**src/rtl/coin_pkg.sv**
```systemverilog
// rtl/coin_pkg.sv - shared coin codes, burst FSM states and coin valuation
package coin_pkg;

    localparam logic [1:0] COIN_NONE = 2'b00;
    localparam logic [1:0] COIN_5    = 2'b01;
    localparam logic [1:0] COIN_10   = 2'b10;

    typedef enum logic [1:0] {
        IDLE  = 2'd0,
        BURST = 2'd1,
        CLOSE = 2'd2
    } burst_state_e;

    // Value of a queued code in 5-unit multiples.
    function automatic logic [1:0] coin_value(input logic [1:0] code);
        case (code)
            COIN_5:  return 2'd1;
            COIN_10: return 2'd2;
            default: return 2'd0;
        endcase
    endfunction

endpackage

```
**src/rtl/coin_debounce.sv**
```systemverilog
// rtl/coin_debounce.sv - 2-flop synchronizer plus debouncer emitting one pulse per accepted coin
module coin_debounce #(
    parameter int DEB_CYCLES = 4
) (
    input  logic clk,
    input  logic rst,
    input  logic raw_i,
    output logic event_o
);

    localparam int CW = $clog2(DEB_CYCLES + 1);
    localparam logic [CW-1:0] LAST = CW'(DEB_CYCLES - 1);

    logic          sync1_q, sync2_q;
    logic          armed_q, armed_d;
    logic          event_q, event_d;
    logic [CW-1:0] cnt_q, cnt_d;

    // Armed: counting high samples toward an event. Disarmed: counting low samples toward re-arm.
    always_comb begin
        armed_d = armed_q;
        event_d = 1'b0;
        cnt_d   = cnt_q;
        if (sync2_q == armed_q) begin
            if (cnt_q == LAST) begin
                cnt_d   = '0;
                armed_d = !armed_q;
                event_d = armed_q;
            end else begin
                cnt_d = cnt_q + CW'(1);
            end
        end else begin
            cnt_d = '0;
        end
    end

    always_ff @(posedge clk or posedge rst) begin
        if (rst) begin
            sync1_q <= 1'b0;
            sync2_q <= 1'b0;
            armed_q <= 1'b1;
            event_q <= 1'b0;
            cnt_q   <= '0;
        end else begin
            sync1_q <= raw_i;
            sync2_q <= sync1_q;
            armed_q <= armed_d;
            event_q <= event_d;
            cnt_q   <= cnt_d;
        end
    end

    assign event_o = event_q;

endmodule

```
**src/rtl/coin_burst_sequencer.sv**
```systemverilog
// rtl/coin_burst_sequencer.sv - debounced coin queue replayed as a burst; COIN_AUTO_VEND_EN adds auto-vend on value threshold
module coin_burst_sequencer
    import coin_pkg::*;
#(
    parameter int DEPTH      = 4,
    parameter int DEB_CYCLES = 4,
    parameter int PRICE      = 3
) (
    input  logic                       clk,
    input  logic                       rst,
    input  logic                       coin5_raw,
    input  logic                       coin10_raw,
    input  logic                       vend_req,
    output logic [1:0]                 data_out,
    output logic                       busy,
    output logic [$clog2(DEPTH):0]     fifo_count,
    output logic                       coin_reject
);

    localparam int AW = $clog2(DEPTH);
    localparam int CW = AW + 1;

    if (DEPTH < 2 || (DEPTH & (DEPTH - 1)) != 0) begin : g_bad_depth
        $error("DEPTH must be a power of two and at least 2");
    end
    if (DEB_CYCLES < 1 || PRICE < 0) begin : g_bad_params
        $error("DEB_CYCLES must be at least 1 and PRICE non-negative");
    end

    logic ev5, ev10;

    coin_debounce #(.DEB_CYCLES(DEB_CYCLES)) u_deb5 (
        .clk    (clk),
        .rst    (rst),
        .raw_i  (coin5_raw),
        .event_o(ev5)
    );

    coin_debounce #(.DEB_CYCLES(DEB_CYCLES)) u_deb10 (
        .clk    (clk),
        .rst    (rst),
        .raw_i  (coin10_raw),
        .event_o(ev10)
    );

    logic          hold_v_q, hold_v_d;
    logic [1:0]    hold_code_q, hold_code_d;
    logic          push_v, push_ok, pop, full, start;
    logic [1:0]    push_code;
    logic [1:0]    mem_q [DEPTH];
    logic [AW-1:0] wptr_q, rptr_q;
    logic [CW-1:0] count_q, count_d;
    logic [CW-1:0] rem_q, rem_d;
    logic [1:0]    data_q, data_d;
    burst_state_e  state_q, state_d;

    // Held code always goes first; a debouncer cannot fire two cycles running, so one hold slot suffices.
    always_comb begin
        push_v      = 1'b0;
        push_code   = COIN_NONE;
        hold_v_d    = hold_v_q;
        hold_code_d = hold_code_q;
        if (hold_v_q) begin
            push_v      = 1'b1;
            push_code   = hold_code_q;
            hold_v_d    = ev5 || ev10;
            hold_code_d = ev5 ? COIN_5 : COIN_10;
        end else if (ev5) begin
            push_v      = 1'b1;
            push_code   = COIN_5;
            hold_v_d    = ev10;
            hold_code_d = COIN_10;
        end else if (ev10) begin
            push_v    = 1'b1;
            push_code = COIN_10;
        end
    end

    assign full        = (count_q == CW'(DEPTH));
    assign push_ok     = push_v && !full;
    assign coin_reject = push_v && full;

`ifdef COIN_AUTO_VEND_EN
    localparam int VW = $clog2(2 * DEPTH + 1);
    logic [VW-1:0] value_q, value_d;

    always_comb begin
        value_d = value_q;
        if (push_ok) value_d = value_d + VW'(coin_value(push_code));
        if (pop)     value_d = value_d - VW'(coin_value(mem_q[rptr_q]));
    end

    always_ff @(posedge clk or posedge rst) begin
        if (rst) value_q <= '0;
        else     value_q <= value_d;
    end

    assign start = vend_req || (int'(value_q) >= PRICE);
`else
    assign start = vend_req;
`endif

    // The first pop happens in the request cycle so the code is registered onto data_out one cycle later.
    always_comb begin
        state_d = state_q;
        rem_d   = rem_q;
        data_d  = COIN_NONE;
        pop     = 1'b0;
        case (state_q)
            IDLE: begin
                if (start && count_q != '0) begin
                    pop     = 1'b1;
                    data_d  = mem_q[rptr_q];
                    rem_d   = count_q - CW'(1);
                    state_d = BURST;
                end
            end
            BURST: begin
                if (rem_q != '0) begin
                    pop    = 1'b1;
                    data_d = mem_q[rptr_q];
                    rem_d  = rem_q - CW'(1);
                end else begin
                    state_d = CLOSE;
                end
            end
            CLOSE:   state_d = IDLE;
            default: state_d = IDLE;
        endcase
    end

    always_comb begin
        count_d = count_q;
        case ({push_ok, pop})
            2'b10:   count_d = count_q + CW'(1);
            2'b01:   count_d = count_q - CW'(1);
            default: count_d = count_q;
        endcase
    end

    always_ff @(posedge clk or posedge rst) begin
        if (rst) begin
            state_q     <= IDLE;
            rem_q       <= '0;
            data_q      <= COIN_NONE;
            count_q     <= '0;
            wptr_q      <= '0;
            rptr_q      <= '0;
            hold_v_q    <= 1'b0;
            hold_code_q <= COIN_NONE;
            for (int i = 0; i < DEPTH; i++) mem_q[i] <= COIN_NONE;
        end else begin
            state_q     <= state_d;
            rem_q       <= rem_d;
            data_q      <= data_d;
            count_q     <= count_d;
            hold_v_q    <= hold_v_d;
            hold_code_q <= hold_code_d;
            if (push_ok) begin
                mem_q[wptr_q] <= push_code;
                wptr_q        <= wptr_q + AW'(1);
            end
            if (pop) rptr_q <= rptr_q + AW'(1);
        end
    end

    assign data_out   = data_q;
    assign busy       = (state_q != IDLE);
    assign fifo_count = count_q;

endmodule
```
**config.mk**
```make
export PLATFORM = ihp-sg13g2
export DESIGN_NAME = coin_burst_sequencer
export DESIGN_NICKNAME = d
export VERILOG_FILES = /design/src/rtl/coin_pkg.sv /design/src/rtl/coin_debounce.sv /design/src/rtl/coin_burst_sequencer.sv
export SDC_FILE = /design/constraint.sdc
export NUM_CORES = 1
export LEC_CHECK = 0
export ABC_AREA = 1
export BUFFER_PORTS_ARGS = -buffer_cell sg13g2_buf_2
export CAP_MARGIN = 30
export CORE_MARGIN = 24
export CORE_UTILIZATION = 58
export DETAILED_ROUTE_END_ITERATION = 7
export GPL_TIMING_DRIVEN = 1
export PLACE_DENSITY = 0.8
export SETUP_SLACK_MARGIN = 0.2
export SYNTH_ARGS = -nofsm -noshare
export SYNTH_HDL_FRONTEND = slang
export SYNTH_SLANG_ARGS = --single-unit
```
**constraint.sdc**
```tcl
create_clock -name clk -period 1.25 [get_ports clk]
set_input_delay 0.125 -clock clk [delete_from_list [all_inputs] [get_ports clk]]
set_output_delay 0.125 -clock clk [all_outputs]
set_load 0.03 [all_outputs]
```
==> flow_metrics.env, run 1 <==
export IMPL_status="complete, no violations"
export IMPL_die_w_um=122
export IMPL_path_clk_slew_ns=0.04
export IMPL_fin_skew_ns=0.00674
export IMPL_port_buffers=11
export IMPL_p_total_mw=4.14
export IMPL_synth_top_cells_by_area="dfrbpq_1 61%, nand2_1 6.2%, inv_1 4.5%"
export IMPL_gr_total_overflow=0
export IMPL_fin_area_um2=3520
export IMPL_rsz0062_at_grt="false"
export IMPL_netlist_area_leader_share=0.607
export IMPL_die_area_um2=14800
export IMPL_path_class="register to register"
export IMPL_ios=12
export IMPL_cts_tree="built"
export IMPL_grt_first_pass_wirelength_um=7550
export IMPL_wl_um=4660
export IMPL_setup_viol=0
export IMPL_wl_per_cell_um=21.5
export IMPL_layout_drive_gt1_share=0.203
export IMPL_p_leak_nw=113
export IMPL_synth_top_area_cell="dfrbpq_1"
export IMPL_syn_area_um2=3150
export IMPL_ys_types=19
export IMPL_critPathLaunchType="register"
export IMPL_vias=1285
export IMPL_track_usage=0.0470
export IMPL_dp_cells=199
export IMPL_fin_nets=223
export IMPL_wl_metal2_um=2710
export IMPL_taps=0
export IMPL_diodes=0
export IMPL_fin_crit_sh=0.792
export IMPL_wl_metal3_um=1810
export IMPL_slew_headroom=0.915
export IMPL_yosysWarnings=1
export IMPL_start_util=0.630
export IMPL_timing_hold_ws_ns=0.196
export IMPL_syn_to_final_growth_pct=11.9
export IMPL_timing_final_ws_setup_ns=0.260
export IMPL_synth_seq_cells=39
export IMPL_syn_num_nets=186
export IMPL_fin_crit_ns=0.990
export IMPL_root_buffer="buf_4"
export IMPL_gp_congestion=0.458
export IMPL_hold_path_class="primary input to register"
export IMPL_coreArea_um2=5000
export IMPL_die_h_um=122
export IMPL_final_cells=217
export IMPL_htree_levels=3
export IMPL_placed_area_um2=3300
export IMPL_pre_cts_slack_ns=0.243
export IMPL_fillers=229
export IMPL_critPathArrivalTime_ns=1.08
export IMPL_ys_seq_area_frac=0.607
export IMPL_cts_sinks=39
export IMPL_first_pass_iters=4
export IMPL_final_common_cell="dfrbpq_1"
export IMPL_cts_buffer_depth=2
export IMPL_seq_area_um2=1920
export IMPL_rows=18
export IMPL_metal4_wirelength_um=143
export IMPL_drt_iter0_drc=145
export IMPL_multi_input_area_um2=1080
export IMPL_cp_data_required_time_ns=1.34
export IMPL_ant_nets=0
export IMPL_fanout_violations=0
export IMPL_synth_avg_cell_area_um2=17.4
export IMPL_cts_buffers_inserted=9
export IMPL_worst_slew_pin_slew_ns=0.213
export IMPL_hpwl_um=3460
export IMPL_p_per_area_nw_per_um2=1170
export IMPL_cp_max_fo=5
export IMPL_slew_violations=0
export IMPL_synth_cells=181
export IMPL_most_common_layout_cells="35 x dfrbpq_1, 27 x inv_1, 26 x nand2_1"
export IMPL_first_global_vias=1257
export IMPL_endpoint_kind="register"
export IMPL_ir_worst_vdd_mv=7.58
export IMPL_grt_max_degree=9
export IMPL_worst_skew_pair_late_latency_ns=0.22
export IMPL_fin_setup_tns_ns=0
export IMPL_antenna_found_initial=0
export IMPL_hold_viol_final=0
export IMPL_drc_errors=0
export IMPL_fmax_ghz=1.01
export IMPL_cap_violations=0
export IMPL_route_detailed_vias_per_inst=5.92
export IMPL_postLayoutCoreUtil=0.705
## where the power goes
group | switching [mW] | internal (mW)
Sequential | 0.201 | 2.24
Clock | 0.265 | 0.266
Combinational | 0.696 | 0.466
Total | 1.16 | 2.97
## path summary, 6_finish.rpt
kind                                           start                        end  slack [ns]  depth (start not counted)
setup / recovery           fifo_count[2]$_DFFE_PP0P_       rem_q[0]$_DFFE_PP0P_        0.26                          8
hold / removal                              vend_req     state_q[0]$_DFFE_PP0P_        0.20                          5
setup reg to reg           fifo_count[2]$_DFFE_PP0P_       rem_q[0]$_DFFE_PP0P_        0.26                          8
hold reg to reg            u_deb10.sync1_q$_DFF_PP0_  u_deb10.sync2_q$_DFF_PP0_        0.20                          0
max in group asynchronous                        rst      data_out[0]$_DFF_PP0_        0.71                          3
min in group asynchronous                        rst       mem_q[2]$_DFFE_PP0P_        0.26                          2
## synth_stat cells, drive strengths merged
library cell and n:
nor2b 3, mux2 2, nor3 10, inv 28, nor2 20, nand2 35, xnor2 7, o21ai 15
a21oi 6, nand3 9, a22oi 3, nand2b 2, xor2 2, dfrbpq 39
## layout make-up
| type | count | share of cell area |
|---|---|---|
| Clock buffer | 9 | 0.0371 |
| Clock inverter | 1 | 0.00155 |
| Inverter | 28 | 0.0453 |
| Multi-Input combinational cell | 114 | 0.307 |
| Sequential cell | 39 | 0.545 |
| Timing Repair Buffer | 26 | 0.0649 |
## per-layer routing
metal   GRT usage  vias to the layer above  part of all wire
Metal5          0                        -                 0
Metal4   0.000970                        0             0.031
Metal3     0.0657                       22              0.39
Metal2      0.129                      584              0.58
Metal1          -                      679                 -
## cells by family after synthesis
| logic type | share of synthesized area |
|---|---|
| simple gates | 0.218 |
| flops | 0.607 |
| buf+inv | 0.0508 |
| compound gates | 0.0709 |
| xor+xnor | 0.0415 |
| mux | 0.0115 |
## repair_timing
action / CTS / global route
hold endpoints to repair: 2 / 0
gates resized for setup: 0 / 6
hold buffers: 2 / 0
setup buffers: 0 / 6
setup endpoints to repair: 0 / 11
## registers in the layout, indices dropped and copies added, names as in the netlist
signal / count
mem_q: 8
fifo_count: 3
rem_q: 3
u_deb10.cnt_q: 3
u_deb5.cnt_q: 3
data_out: 2
hold_code_q: 2
rptr_q: 2
state_q: 2
wptr_q: 2
hold_v_q: 1
u_deb10.armed_q: 1
u_deb10.event_o: 1
u_deb10.sync1_q: 1
u_deb10.sync2_q: 1
u_deb5.armed_q: 1
u_deb5.event_o: 1
u_deb5.sync1_q: 1
u_deb5.sync2_q: 1
## worst max-delay path, stage by stage, from the launching register on
cell      delay (ns)
dfrbpq_1        0.24
inv_1           0.11
nand2_2         0.07
nand2_2         0.05
nand2_2         0.08
buf_2           0.12
inv_1           0.08
nand2_1         0.06
o21ai_1         0.04
(Power assumes the default switching activity.)
==> inputs of run 2 (changes only) <==
==> constraint.sdc (replaced) <==
create_clock -name clk -period 1.02 [get_ports clk]
set_input_delay 0.102 -clock clk [delete_from_list [all_inputs] [get_ports clk]]
set_output_delay 0.102 -clock clk [all_outputs]
set_load 0.03 [all_outputs]
==> flow_metrics.env, run 2 (synthesis gave the netlist of run 1 again) <==
export IMPL_status="complete, no violations"
export IMPL_htree_levels=3
export IMPL_timing_hold_ws_ns=0.140
export IMPL_cts_tree="built"
export IMPL_hold_path_class="primary input to asynchronous set/reset pin"
export IMPL_start_util=0.630
export IMPL_slew_violations=0
export IMPL_crit_path_top_delay_cell="dfrbpq_2"
export IMPL_taps=0
export IMPL_fin_skew_ns=0.00654
export IMPL_cp_data_required_time_ns=1.12
export IMPL_layout_drive_gt1_share=0.301
export IMPL_die_w_um=122
export IMPL_r2r_end="fifo_count[1]$_DFFE_PP0P_"
export IMPL_p_per_area_nw_per_um2=1450
export IMPL_wl_um=5110
export IMPL_critPathArrivalTime_ns=1.06
export IMPL_ant_nets=0
export IMPL_die_area_um2=14800
export IMPL_rsz0062_at_grt="true"
export IMPL_coreArea_um2=5000
export IMPL_ios=12
export IMPL_fin_crit_ns=0.962
export IMPL_path_class="register to register"
export IMPL_slew_headroom=0.903
export IMPL_die_h_um=122
export IMPL_crit_top_cell="nand2_2"
export IMPL_final_common_cell="dfrbpq_1"
export IMPL_drc_errors=0
export IMPL_p_leak_nw=101
export IMPL_grt_first_pass_wirelength_um=8340
export IMPL_regMostFlops="mem_q"
export IMPL_first_global_vias=1373
export IMPL_track_usage=0.0516
export IMPL_drt_iter0_drc=80
export IMPL_largest_reg_flops=8
export IMPL_cp_max_fo=6
export IMPL_antenna_found_initial=0
export IMPL_fin_nets=236
export IMPL_p_total_mw=5.48
export IMPL_r2r_cells=7
export IMPL_gr_total_overflow=0
export IMPL_most_common_layout_cells="29 x dfrbpq_1, 26 x buf_1, 24 x inv_1"
export IMPL_vias=1337
export IMPL_ir_worst_vdd_mv=12.3
export IMPL_worst_skew_pair_late_latency_ns=0.22
export IMPL_port_buffers=11
export IMPL_root_buffer="buf_4"
export IMPL_hpwl_um=3530
export IMPL_route_detailed_vias_per_inst=5.67
export IMPL_first_pass_iters=4
export IMPL_cts_buffer_depth=2
export IMPL_fin_crit_sh=0.943
export IMPL_endpoint_kind="register"
export IMPL_r2r_start="fifo_count[1]$_DFFE_PP0P_"
export IMPL_critPathLaunchType="register"
export IMPL_syn_to_final_growth_pct=20.1
export IMPL_path_clk_slew_ns=0.04
export IMPL_cts_sinks=39
export IMPL_fanout_violations=0
export IMPL_worst_slew_pin_slew_ns=0.243
export IMPL_final_cells=236
export IMPL_rows=18
export IMPL_fmax_ghz=1.04
export IMPL_reg2reg_slack_ns=0.06
export IMPL_wl_per_cell_um=21.6
export IMPL_cts_buffers_inserted=9
export IMPL_max_stage_delay_ns=0.20
export IMPL_setup_viol=0
export IMPL_hold_viol_final=0
export IMPL_grt_max_degree=9
export IMPL_gp_congestion=0.458
export IMPL_postLayoutCoreUtil=0.756
export IMPL_cap_violations=0
export IMPL_dp_cells=199
export IMPL_diodes=0
export IMPL_cp_cell_sequence="nor2_2, nand2_2, nand2_2, nand2_2, nand2_2, nand3_1, nand2_1"
run 2: cell count changes in the layout (fill, tap and decap cells not counted), moves of 4 or more:
cell,before,now
dfrbpq_2,4,10
nand2_1,26,21
nor2_1,15,11
nand2_2,9,14
buf_1,12,26
nor2_2,5,9
dfrbpq_1,35,29
run 2: power breakdown:
part           internal (mW)  switching, mW
combinational          0.739          0.972
clock                  0.393          0.357
sequential              2.76          0.261
run 2: worst max-delay path by stage:
stage / depth (start not counted) / to / start / slack [ns]
2_1_floorplan: 7 / fifo_count[2]$_DFFE_PP0P_ / fifo_count[1]$_DFFE_PP0P_ / 0.15
3_3_place_gp: 7 / fifo_count[2]$_DFFE_PP0P_ / fifo_count[0]$_DFFE_PP0P_ / 0.10
3_5_place_dp: 7 / rptr_q[1]$_DFFE_PP0P_ / rem_q[1]$_DFFE_PP0P_ / 0.04
4_1_cts: 4 / coin_reject / fifo_count[0]$_DFFE_PP0P_ / 0.12
5_1_grt: 7 / fifo_count[1]$_DFFE_PP0P_ / fifo_count[1]$_DFFE_PP0P_ / -0.05
6_report: 7 / fifo_count[1]$_DFFE_PP0P_ / fifo_count[1]$_DFFE_PP0P_ / 0.06
run 2: critical path: cells and delay by family (launching register included):
kind | cells | cell delay [ns]
simple gates | 7 | 0.65
flops | 1 | 0.20
run 2: metrics by stage:
step	TNS, ns	cell area (um^2)	worst slack [ns]
2_1_floorplan	0	3150	0.150
3_3_place_gp	0	3310	0.103
3_5_place_dp	0	3310	0.0437
4_1_cts	0	3640	0.115
5_1_grt	-0.0825	3780	-0.0452
6_report	0	3780	0.0581
run 2: cell type report:
| cell class | instances | area [um^2] |
|---|---|---|
| clock inverter | 1 | 5.44 |
| sequential | 39 | 1930 |
| timing repair buffer | 39 | 367 |
| inverter | 28 | 169 |
| clock buffer | 15 | 174 |
| multi-input combinational | 114 | 1130 |
| fill | 204 | 1220 |
run 2: what timing repair did:
item | in CTS | in global routing
setup buffers | 10 | 9
pin swaps | 12 | 12
cloned | 0 | 0
hold buffers | 2 | 0
setup endpoints to repair | 20 | 22
endpoints found under the hold margin | 2 | 0
resized for setup | 12 | 19
run 2: per-layer routing:
metal   up-vias  wire length (um)  global-route usage
Metal3       36              1960              0.0709
Metal5        -                 0                   0
Metal1      711                 -                   -
Metal2      590              2940               0.145
Metal4        0               216                   0
